File: config.mk
export PLATFORM = asap7
export DESIGN_NAME = instr_fetch_unit
export DESIGN_NICKNAME = d
export VERILOG_FILES = /design/src/rtl/instr_fetch_unit.sv
export SDC_FILE = /design/constraint.sdc
export NUM_CORES = 1
export LEC_CHECK = 0
export ABC_AREA = 1
export BUFFER_PORTS_ARGS = -buffer_cell BUFx2_ASAP7_75t_R
export CAP_MARGIN = 10
export CORE_MARGIN = 1.5
export CORE_UTILIZATION = 50
export CORNER = WC
export CTS_BUF_LIST = BUFx16f_ASAP7_75t_R
export CTS_CLUSTER_SIZE = 24
export DETAILED_ROUTE_END_ITERATION = 12
export PLACE_DENSITY = 0.77
export SLEW_MARGIN = 20
export SYNTH_ARGS = -nofsm -noshare
export SYNTH_HDL_FRONTEND = slang
export SYNTH_SLANG_ARGS = --single-unit
File: constraint.sdc
# times in ps, capacitances in fF
create_clock -name clk -period 663 [get_ports clk]
set_clock_uncertainty 5 [all_clocks]
set_input_delay 132.6 -clock clk [delete_from_list [all_inputs] [get_ports clk]]
set_output_delay 132.6 -clock clk [all_outputs]
set_load 1 [all_outputs]
File: src/rtl/instr_fetch_unit.sv
`default_nettype none
// ============================================================================
// Module  : instr_fetch_unit
// Brief   : Holds the PC, reads one word from the instruction memory and
//           latches it into the IR; handles PC redirects and fetch rejection.
// Revision: 1.0 - initial release
// ============================================================================
module instr_fetch_unit #(
  parameter logic [31:0] PC_BASE  = 32'h0000_0000,
  parameter int          IM_DEPTH = 1024
) (
  input  logic        clk,
  input  logic        rst_n,
  input  logic        fetch_req,
  input  logic        pc_we,
  input  logic [31:0] pc_next,
  output logic [9:0]  im_addr,
  input  logic [31:0] im_dout,
  output logic [31:0] pc,
  output logic [31:0] pc_plus4,
  output logic [31:0] ir,
  output logic        ir_valid,
  output logic        fetch_err,
  output logic        busy,
  output logic [31:0] instr_cnt
);

  localparam logic [32:0] C_WIN_BYTES = 33'(4 * IM_DEPTH);

  typedef enum logic [1:0] {
    IDLE = 2'd0,
    READ = 2'd1,
    CAPT = 2'd2
  } state_t;

  state_t      state_q, state_d;
  logic [31:0] pc_q, pc_d;
  logic [31:0] ir_q, ir_d;
  logic [31:0] cnt_q, cnt_d;
  logic        ir_valid_q, ir_valid_d;
  logic        fetch_err_q, fetch_err_d;

  logic [31:0] w_offset;
  logic        w_bad_pc;

  // Unsigned offset: a PC below PC_BASE wraps to a huge value and is rejected.
  assign w_offset = pc_q - PC_BASE;
  assign w_bad_pc = (pc_q[1:0] != 2'b00) || ({1'b0, w_offset} >= C_WIN_BYTES);

  assign im_addr   = w_offset[11:2];
  assign pc        = pc_q;
  assign pc_plus4  = pc_q + 32'd4;
  assign ir        = ir_q;
  assign ir_valid  = ir_valid_q;
  assign fetch_err = fetch_err_q;
  assign busy      = (state_q != IDLE);
  assign instr_cnt = cnt_q;

  always_comb begin
    state_d     = state_q;
    pc_d        = pc_q;
    ir_d        = ir_q;
    cnt_d       = cnt_q;
    ir_valid_d  = 1'b0;
    fetch_err_d = 1'b0;
    case (state_q)
      IDLE: begin
        if (pc_we) begin
          pc_d = pc_next;
        end else if (fetch_req) begin
          if (w_bad_pc) fetch_err_d = 1'b1;
          else          state_d     = READ;
        end
      end
      READ: begin
        if (pc_we) begin
          pc_d    = pc_next;
          state_d = IDLE;
        end else begin
          state_d = CAPT;
        end
      end
      CAPT: begin
        // A redirect here discards the word the IM just returned.
        if (pc_we) begin
          pc_d = pc_next;
        end else begin
          ir_d       = im_dout;
          pc_d       = pc_q + 32'd4;
          cnt_d      = cnt_q + 32'd1;
          ir_valid_d = 1'b1;
        end
        state_d = IDLE;
      end
      default: state_d = IDLE;
    endcase
  end

  always_ff @(posedge clk or negedge rst_n) begin
    if (!rst_n) begin
      state_q     <= IDLE;
      pc_q        <= PC_BASE;
      ir_q        <= 32'd0;
      cnt_q       <= 32'd0;
      ir_valid_q  <= 1'b0;
      fetch_err_q <= 1'b0;
    end else begin
      state_q     <= state_d;
      pc_q        <= pc_d;
      ir_q        <= ir_d;
      cnt_q       <= cnt_d;
      ir_valid_q  <= ir_valid_d;
      fetch_err_q <= fetch_err_d;
    end
  end

endmodule
`default_nettype wire

==> results list, run 1 <==
- Result of the run: finished clean
- The tightest min-delay check is of the primary input to asynchronous set/reset pin type.
- The number of cells on the worst reg-to-reg path is 7.
* Family with the most delay on the worst path: simple AND/OR/NAND/NOR gates
- Placement Cell Area: 117.1 um^2
- Via-to-Cell Ratio: 6.686
- The total count of hold-check failures in the final report came to 0.
- In this run the horizontal extent of the chip is 17.02 um.
- After clock tree synthesis, the clock-pin slew on the worst setup and hold paths is 19 ps.
- Max transition margin: 32.62%
- Number of warnings reported in the yosys synthesis log: 1
- Sequential Area: 37.91 um^2
- The number of setup buffers added after CTS is 0.
- Setup violations remaining at the end of the flow were counted as 0.
* Floorplan die height: 17.02 um
- Die area: 289.6 um^2
- For the worst setup path, the data required time is 525 ps.
- Initial drt markers: 140
- Counting every instance in the synthesized netlist gives 742.
* Clock network latency to the later pin of the worst-skew pair: 68 ps
* Count of standard-cell rows: 51
- M4 WL: 295 um
- The number of buffers and inverters on the critical path is 1.
- After global routing the overflow that remains totals 0.
- In this run the worst path has a maximum fanout of 5.
- At the worst endpoint, the arrival time is 496 ps.
* Share of async-settable or async-resettable flops after synthesis: 100.0%
- For the pin with the worst max-slew slack, the measured transition is 215.6 ps.
* Number of cells on the critical path: 8
- Cell with the biggest individual delay on the critical path: DFFASRHQNx1_ASAP7_75t_R
- During placement, the flow inserted port buffers numbering 208.
* Post-synth top area share: 38.59%
- Power spread over the standard cell area amounts to 2493 nW/um^2.
- Dividing the synthesized area by the synthesized cell count gives 0.1324 um^2.
- Final GP Congestion: 0.5648
* Worst setup EP type: primary output
- At the placement stage, the worst setup path has a slack of 103.6 ps.
* Synth Cell Area: 98.24 um^2
* Routed length on M2: 889 um
- Of the synthesized area, sequential elements account for 38.59%.
- Post-route clock period utilization: 95.53%
- Cell-by-cell listing of the critical path: NOR2x2, NAND2x2, NOR2x1, NAND2x1, NOR2x1, NAND2x1, AND2x2, BUFx2
- Peak VDD IR: 1.377 mV
- Register bit total from synthesis: 100
- Global routing consumed, over all layers together, 9.719% of the routing resources.
- With fillers left out, the area of the finished cells amounts to 121.2 um^2.
- By instance count, the leading cell after synthesis is INVx1_ASAP7_75t_R.
- Static leakage: 1262 nW
* M3 layer usage reported by global route: 18.63%
- Post-synth top flop: DFFASRHQNx1_ASAP7_75t_R
* Worst Hold Margin: 68.49 ps
- Dividing the detail-routed wire length by the instance count gives 2.096 um.
- I/O pins: 209
- The largest single stage delay on the critical path is 110 ps.
* Maximum number of pins on one net before global-route repair: 67
* Routing usage on M2: 23.38%
- Ratio of cells with drive above 1 in the final layout: 34.41%
- Cell accounting for the most synthesized area: DFFASRHQNx1_ASAP7_75t_R
* Cts hold-fix bufs: 0
- The multi-input combinational cells in the finished layout cover a total of 50.61 um^2.
- Clock tree synthesis inserted a total of 9 buffers.
* Total length of routed M3 wires: 1078 um
- Number of maximum-capacitance constraint violations: 0
- Based on the critical path, the design can be clocked at up to 1579 MHz.
* Total number of vias: 7522
* Total iterations of the first detailed-routing run: 3
- The worst setup path is launched from a flip-flop.
- Clk root buf: BUFx16f_ASAP7_75t_R
* Unrepaired setup endpoints after global routing: false
- Post-synthesis to final-layout area growth: 23.38%
- Once the floorplan was initialized, standard cells occupied 51.01% of the core.
* Remaining antenna violation count: 0
- Clock tree from TritonCTS: done
* Crit path time final: 633.4 ps
* Buffers from clock root to sink, at most: 2
- Busiest metal layer after global routing: M2
- After legalization and detailed placement, the total HPWL measured 1867 um.
* Final sum of negative setup slack: 0 ps
* Number of distinct standard cells referenced by the synthesized netlist: 34
- For this block, the routed nets add up to 2358 um of wire.
- CTS-repair resized insts: 0
* Leading cell types by total area after synthesis: DFFASRHQNx1_ASAP7_75t_R (39%), NOR2x1_ASAP7_75t_R (6.7%), NAND2x1_ASAP7_75t_R (6.1%), XOR2x2_ASAP7_75t_R (5.7%), OAI21x1_ASAP7_75t_R (5.7%)
- Kind of critical path: flip-flop to primary output
- In the routed design, unresolved DRC markers number 0.
- The net count of the finished layout is 1086.
- In this run the standard cell core region covers 192.6 um^2.
- Across all setup checks in the final design, the least slack found is 29.64 ps.
- CTS H-tree depth: 3
- Wire length of the first global-routing pass: 3583 um
* M4 usage in global routing: 3.453%
* CTS sink count: 100
* Most numerous cell types in the synthesized netlist: INVx1_ASAP7_75t_R (112), DFFASRHQNx1_ASAP7_75t_R (100), NOR2x1_ASAP7_75t_R (75)
- Fin. max-slew vios: 0
* Number of filler cells placed in the layout: 1093
- Antenna diode count: 0
* Number of global-route vias before repair: 6761
registers in the layout, summed over array words and instances (netlist names):
register   count
instr_cnt     32
ir            32
pc            32
state_q        2
fetch_err      1
ir_valid       1
stage by stage:
stage               instances  power, mW  utilization (%)
finish                   1125     0.3022            62.93
global route             1125     0.3114            62.93
CTS                      1123     0.3031            62.60
detailed placement       1107     0.1705            60.82
global placement         1107     0.1702            60.82
floorplan                 841     0.1497                -
area by class of cell:
class / count / share of cell area [%]
Sequential cell: 100 / 31.28
Tie cell: 100 / 3.609
Clock buffer: 9 / 2.382
Clock inverter: 7 / 0.4451
Tap cell: 102 / 2.454
Inverter: 119 / 4.415
Timing Repair Buffer: 217 / 13.67
Multi-Input combinational cell: 471 / 41.75
metal layers:
layer | share of wire, % | vias to the layer above
M1 | - | 2770
M7 | 0 | -
M4 | 13 | 104
M3 | 46 | 508
M6 | 0.085 | 0
M5 | 3.9 | 2
M2 | 38 | 4138
where the power goes:
part | switching, mW | leakage, nW | total [mW] | internal [mW]
clock | 0.0562 | 71.8 | 0.133 | 0.0763
sequential | 0.00842 | 218 | 0.108 | 0.0989
combinational | 0.0335 | 971 | 0.0620 | 0.0276
total | 0.0982 | 1260 | 0.302 | 0.203
layout by cell type, fill, tap and decap left out, types with 12 or more instances in the layout:
cell type                count
AND2x2_ASAP7_75t_R          26
AND3x1_ASAP7_75t_R          48
AND4x1_ASAP7_75t_R          12
AO21x1_ASAP7_75t_R          47
AOI21x1_ASAP7_75t_R         19
BUFx2_ASAP7_75t_R          211
DFFASRHQNx1_ASAP7_75t_R    100
INVx1_ASAP7_75t_R          110
INVx2_ASAP7_75t_R           12
NAND2x1_ASAP7_75t_R         68
NOR2x1_ASAP7_75t_R          75
OA21x2_ASAP7_75t_R          12
OAI21x1_ASAP7_75t_R         48
OAI22x1_ASAP7_75t_R         13
TIEHIx1_ASAP7_75t_R        100
XOR2x2_ASAP7_75t_R          35
worst register-to-register path: cells and delay by family (launching register included):
| kind | cells | stage delay [ps] |
|---|---|---|
| and+or+nand+nor | 5 | 252 |
| DFF | 1 | 136 |
| xor gates and xnor gates | 1 | 51 |
| buffers and inverters | 1 | 49 |
cell families (layout without fill, tap and decap cells):
family	count (synthesis)	in the layout	synth area share, %
other	1	100	0.04452
AND/OR/NAND/NOR	290	290	29.49
buffers and inverters	170	352	9.869
AO/OA/AOI/OAI	144	144	15.94
flip-flops	100	100	38.59
XOR/XNOR	37	37	6.070
path summary, 6_finish.rpt:
kind,startpoint,to,slack [ps]
hold reg to reg,instr_cnt[2],instr_cnt[2],91
setup reg to reg,state_q[1],instr_cnt[31],137
hold / removal,rst_n,pc[22],68
max in group asynchronous,rst_n,ir[26],433
min in group clk,instr_cnt[2],instr_cnt[2],91
setup / recovery,pc[2],pc_plus4[31],30
Power figures use the tool's default switching activity.
==> run 2, diff against run 1 <==
MAX_ROUTING_LAYER = M5   (was unset)
clock period = 760 ps   (was 663 ps; I/O delays follow)
==> run 2 against run 1 <==
Compared with the run above:
- first-iteration DRC count fell by 29%
- non-clock buffer count fell by 3
- cell count fell by 0.27%
- utilization fell by 0.43 points
- setup slack improved by 76 ps
- largest cell class unchanged
- largest power group unchanged
==> results list, run 2 (synthesized netlist as in run 1, its figures left out) <==
- Critical R2R Launch: state_q[1]
* Total iterations of the first detailed-routing run: 4 (+1)
* Via-to-Cell Ratio: 6.572 (-1.7%)
* Most common cell after layout, fill and taps aside: BUFx2_ASAP7_75t_R
- The count of instances resized after the clock tree is built came to 0 (unchanged).
- The final cell utilization of the core was 62.50% (-0.43 points).
* Count of standard-cell rows: 51 (unchanged)
- The die boundary height was 17.02 um (unchanged).
* Number of filler cells placed in the layout: 1093 (unchanged)
* Half-perimeter wire length after detailed placement: 1850 um (-0.94%)
- The largest net degree at the start of global routing is 57 (-15%).
- Final routed DRC violation total: 0 (unchanged)
* Worst Hold Path EP: instr_cnt[2]
* Fin. max-slew vios: 0 (unchanged)
* Total number of vias: 7374 (-2.0%)
- Crit path time final: 653.9 ps
- The via count of the first global-routing pass came to 6768 (+0.10%).
* Post-synthesis to final-layout area growth: 22.53%
- The horizontal extent of the die is 17.02 um (unchanged).
- The worst setup path is captured at a primary output.
- The highest ir drop seen on vdd was 1.597 mV (+16%).
- The setup-violating endpoint count in the final report was 0 (unchanged).
- The total of buffers placed on input and output ports is 208 (unchanged).
- Transition time at the pin with the least slew margin: 256.8 ps (+41.19 ps)
- CTS sink count: 100 (unchanged)
- I/O pins: 209 (unchanged)
* Number of stages on the worst hold path: 1
- Required time of the worst setup path: 603 ps (+78 ps)
- Total Routing Usage GR: 12.47% (+2.8 points)
- Startpoint type of the worst setup path: flip-flop
- The total count of hold-check failures in the final report came to 0 (unchanged).
* Signal arrival time at the worst endpoint: 497 ps (about the same)
* Cts hold-fix bufs: 0 (unchanged)
- Result of the run: finished clean
- Type of the most critical hold path: flip-flop to flip-flop
* Highest-count cells in the layout ignoring fill and taps: BUFx2_ASAP7_75t_R (211), INVx1_ASAP7_75t_R (111), DFFASRHQNx1_ASAP7_75t_R (100), TIEHIx1_ASAP7_75t_R (100), NOR2x1_ASAP7_75t_R (75)
- Placement Cell Area: 117.0 um^2 (-0.15%)
* Power density over the cells: 2183 nW/um^2 (-12%)
- Critical R2R Capture: ir[18]
- Wire length reported by the detailed router: 2316 um (-1.8%)
- Timing would allow up to 1529 MHz.
- Number of maximum-capacitance constraint violations: 0 (unchanged)
- The area of the placeable core came to 192.6 um^2 (unchanged).
- The worst slew slack as a fraction of its limit is 19.75% (-13 points).
* Initial Utilization: 51.01% (unchanged)
* Clk root buf: BUFx16f_ASAP7_75t_R
- The share of final-layout standard cells stronger than drive strength 1 was 34.12% (-0.29 points).
- R2R depth: 5 (-2)
- The startpoint identified for the worst hold timing path is instr_cnt[2].
- Clock tree from TritonCTS: done
- The total setup buffers inserted after CTS came to 0 (unchanged).
- The post-route setup TNS was 0 ps (unchanged).
- Post-route clock period utilization: 86.04%
* Final GP Congestion: 0.6194 (+9.7%)
* Die area: 289.6 um^2 (unchanged)
* Gr ovfl total: 0 (unchanged)
* Kind of critical path: flip-flop to primary output
* Routed length per placed instance: 2.064 um (-1.5%)
- The static leakage power came to 1242 nW (-1.6%).
- Clock slew seen by the registers of the worst setup and hold paths: 17 ps (-2 ps)
* Initial drt markers: 99 (-29%)
* Clock network latency to the later pin of the worst-skew pair: 68 ps (about the same)
- Number of clock buffers inserted by TritonCTS: 9 (unchanged)
- Critical Path Start: pc[2]
- Layout net count: 1083 (-0.28%)
- Antenna diode count: 0 (unchanged)
- Highest fanout seen on the critical path: 5 (unchanged)
- The register-to-register setup slack came to 252 ps (+115 ps).
- Unrepaired setup endpoints after global routing: false
- Buffers from clock root to sink, at most: 2 (unchanged)
- Final instance area: 120.4 um^2 (-0.69%)
- Wire length of the first global-routing pass: 3537 um (-1.3%)
- CTS H-tree depth: 3 (unchanged)
- Remaining antenna violation count: 0 (unchanged)
-- run 2: cell types whose count changed in the layout (fill, tap and decap cells not counted), sizes merged --
cell / previous run / this run
BUF: 226 / 223
-- run 2: layout make-up --
type / count / area [um^2] / share of cell area, %
multi-input combinational: 471 / 50.61 / 42.04
sequential: 100 / 37.91 / 31.49
timing repair buffer: 214 / 15.75 / 13.08
inverter: 119 / 5.351 / 4.445
tie: 100 / 4.374 / 3.634
tap: 102 / 2.974 / 2.471
clock buffer: 9 / 2.887 / 2.398
clock inverter: 7 / 0.5249 / 0.4360
-- run 2: power breakdown --
| part | total [mW] | switching [mW] | internal [mW] |
|---|---|---|---|
| clock | 0.116 | 0.0491 | 0.0666 |
| combinational | 0.0532 | 0.0289 | 0.0233 |
| sequential | 0.0939 | 0.00735 | 0.0863 |
-- run 2: critical path: stages, from the launching register on --
cell	delay, ps
DFFASRHQNx1_ASAP7_75t_R	111
NOR2x2_ASAP7_75t_R	48
NAND2x2_ASAP7_75t_R	39
NOR2x1_ASAP7_75t_R	30
NAND2x1_ASAP7_75t_R	58
NOR2x1_ASAP7_75t_R	46
NAND2x1_ASAP7_75t_R	33
AND2x2_ASAP7_75t_R	37
BUFx2_ASAP7_75t_R	27
-- run 2: worst max path at each step --
stage	to	depth (start not counted)
detailed placement	pc_plus4[31]	8
finish	pc_plus4[31]	8
floorplan	pc_plus4[31]	7
global placement	pc_plus4[31]	8
global route	pc_plus4[31]	8
CTS	pc_plus4[31]	8
-- run 2: through the flow --
stage	hold slack, ps	power, mW	std cells	worst slack (ps)
2_1_floorplan	84.54	0.1308	841	240.4
3_3_place_gp	89.04	0.1485	1106	192.4
3_5_place_dp	89.34	0.1487	1106	181.0
4_1_cts	89.24	0.2642	1122	105.2
5_1_grt	93.66	0.2709	1122	86.00
6_report	88.52	0.2628	1122	106.1
-- run 2: routing by layer --
metal | GRT usage [%] | routed length, um | vias to the layer above
M3 | 17.85 | 1038 | 525
M6 | - | 0 | 0
M5 | 2.536 | 96 | 0
M7 | - | 0 | -
M2 | 23.30 | 874 | 3969
M1 | - | - | 2764
M4 | 3.467 | 308 | 116
==> run 3, diff against run 2 <==
clock period = 710 ps   (was 760 ps; I/O delays follow)
==> run 3 against run 2 <==
Compared with the run above:
- wire length decreased by 0.30%
- combinational power rose by 6.8%
- via count down 0.99%
- flip-flop and latch count stayed put
- register-to-register slack worse by 81 ps
- utilization about the same
- final area is essentially flat
- largest cell class unchanged
- sequential share of layout area about the same
==> results list, run 3 (synthesized netlist as in run 1, its figures left out) <==
- Floorplan die width: 17.02 um (unchanged)
- Highest metal layer with signal wires: M5
- Required time of the worst setup path: 563 ps (-40 ps)
* Floorplan core area: 192.6 um^2 (unchanged)
* Sequential Area: 37.91 um^2 (unchanged)
* I/O pins: 209 (unchanged)
* Routed length per placed instance: 2.060 um (-0.21%)
- The placer congestion estimate came to 0.6306 (+1.8%).
- Subtracting the final worst setup slack from the clock period gives 638.8 ps.
- The clock sink total came to 100 (unchanged).
* Type of the most critical hold path: flip-flop to flip-flop
* Number of global-route vias before repair: 6718 (-0.74%)
* Antenna diode count: 0 (unchanged)
- Cts hold-fix bufs: 0 (unchanged)
- The top cell types in the final layout, fill and taps aside, are BUFx2_ASAP7_75t_R (211), INVx1_ASAP7_75t_R (110), DFFASRHQNx1_ASAP7_75t_R (100), TIEHIx1_ASAP7_75t_R (100), NOR2x1_ASAP7_75t_R (75).
- The number of design-rule violations left by the first detailed-router iteration was 145 (+46%).
* Total setup violations reported at the end of the flow: 0 (unchanged)
* Clock network latency to the later pin of the worst-skew pair: 68 ps (about the same)
* Clock tree from TritonCTS: done
* Startpoint type of the worst setup path: flip-flop
- Final sum of negative setup slack: 0 ps (unchanged)
* Layout net count: 1083 (unchanged)
- The count of instances resized after the clock tree is built is 0 (unchanged).
* Wire length of the first global-routing pass: 3487 um (-1.4%)
- The worst slew slack as a fraction of its limit was 24.35% (+4.6 points).
* Remaining antenna violation count: 0 (unchanged)
* Area taken by multi-input logic gates: 50.61 um^2 (unchanged)
- Result of the run: finished clean
* Number of clock buffers inserted by TritonCTS: 9 (unchanged)
- Initial Utilization: 51.01% (unchanged)
- Post-route clock period utilization: 89.97%
- The worst path arrival time is 492 ps (-5 ps).
* Maximum number of pins on one net before global-route repair: 53 (-7.0%)
* M4 WL: 286 um (-7.1%)
- Final routed DRC violation total: 0 (unchanged)
- The static leakage power is 1241 nW (about the same).
- Final Total Pwr: 278.0 uW (+5.8%)
* Clk root buf: BUFx16f_ASAP7_75t_R
- Kind of critical path: flip-flop to primary output
- The total count of hold-check failures in the final report came to 0 (unchanged).
- Power density over the cells: 2311 nW/um^2 (+5.8%)
* Die area: 289.6 um^2 (unchanged)
* Total Routing Usage GR: 12.36% (-0.12 points)
- Most common cell after layout, fill and taps aside: BUFx2_ASAP7_75t_R
- The share of final-layout standard cells stronger than drive strength 1 came to 34.15% (about the same).
- CTS H-tree depth: 3 (unchanged)
- Peak VDD IR: 1.283 mV (-20%)
- The number of placement rows is 51 (unchanged).
- The total routed wire length on the M2 layer came to 865 um (-1.0%).
* Number of maximum-capacitance constraint violations: 0 (unchanged)
- The total vias in the final route came to 7301 (-0.99%).
* Floorplan die height: 17.02 um (unchanged)
- The aggregate routed wire length is 2309 um (-0.30%).
- The total of buffers placed on input and output ports was 208 (unchanged).
- Via-to-Cell Ratio: 6.513 (-0.90%)
- Total iterations of the first detailed-routing run: 5 (+1)
- The layout overhead on the synthesized area came to 22.46% (about the same).
* Half-perimeter wire length after detailed placement: 1839 um (-0.57%)
- Post CTS Setup Buffer Count: 0 (unchanged)
- The highest fanout seen on the critical path was 5 (unchanged).
* Buffers from clock root to sink, at most: 2 (unchanged)
* Gr ovfl total: 0 (unchanged)
- The clock edge transition at the registers on the reported setup and hold paths came to 18 ps (about the same).
* Unrepaired setup endpoints after global routing: false
- The number of slew-limit violations in the final report was 0 (unchanged).
* Achievable clock frequency: 1565 MHz
- The number of fillers in the final layout was 1085 (-0.73%).
- Transition time at the pin with the least slew margin: 242.1 ps (-14.71 ps)
* Total length of routed M3 wires: 1038 um (unchanged)
* Worst setup EP type: primary output
run 3: report_power, final:
| group | internal [mW] | leakage [nW] | switching, mW |
|---|---|---|---|
| combinational | 0.0252 | 953 | 0.0307 |
| clock | 0.0703 | 69.7 | 0.0502 |
| sequential | 0.0924 | 218 | 0.00785 |
| total | 0.188 | 1240 | 0.0888 |
run 3: final timing paths:
path	end	slack [ps]	from	cells past startpoint
min in group asynchronous	pc[27]	112	rst_n	1
max in group asynchronous	ir[10]	428	rst_n	2
hold / removal	instr_cnt[2]	91	instr_cnt[2]	1
hold reg to reg	instr_cnt[2]	91	instr_cnt[2]	1
setup / recovery	pc_plus4[31]	71	pc[2]	8
setup reg to reg	instr_cnt[31]	172	state_q[1]	7
run 3: layout make-up:
class | instances | share of cell area [%]
clock buffers | 9 | 2.400
clock inverters | 6 | 0.3515
inverters | 119 | 4.448
multi-input cells | 471 | 42.07
flip-flops and latches | 100 | 31.51
well taps | 102 | 2.472
tie cells | 100 | 3.636
repair buffers | 214 | 13.11
run 3: per-stage QoR:
step,area [um^2],instances,hold slack [ps],setup WS [ps],utilization [%]
2_1_floorplan,102.6,841,84.54,200.4,-
3_3_place_gp,117.0,1106,88.00,152.5,60.75
3_5_place_dp,117.0,1106,91.05,143.4,60.75
4_1_cts,120.3,1121,90.95,68.22,62.47
5_1_grt,120.3,1121,97.24,48.00,62.47
6_report,120.3,1121,91.44,71.18,62.47
run 3: layer usage:
layer	track usage [%]	vias to the layer above
M6	-	0
M3	17.94	514
M2	22.55	3906
M4	3.016	120
M5	3.184	0
M1	-	2761
M7	-	-
run 3: worst max-delay path, cell delays in order, from the launching register on:
cell and delay [ps]:
DFFASRHQNx1_ASAP7_75t_R 109, NOR2x2_ASAP7_75t_R 49, NAND2x2_ASAP7_75t_R 39, NOR2x1_ASAP7_75t_R 30, NAND2x1_ASAP7_75t_R 60, NOR2x1_ASAP7_75t_R 43, NAND2x1_ASAP7_75t_R 31, AND2x2_ASAP7_75t_R 35
BUFx2_ASAP7_75t_R 28
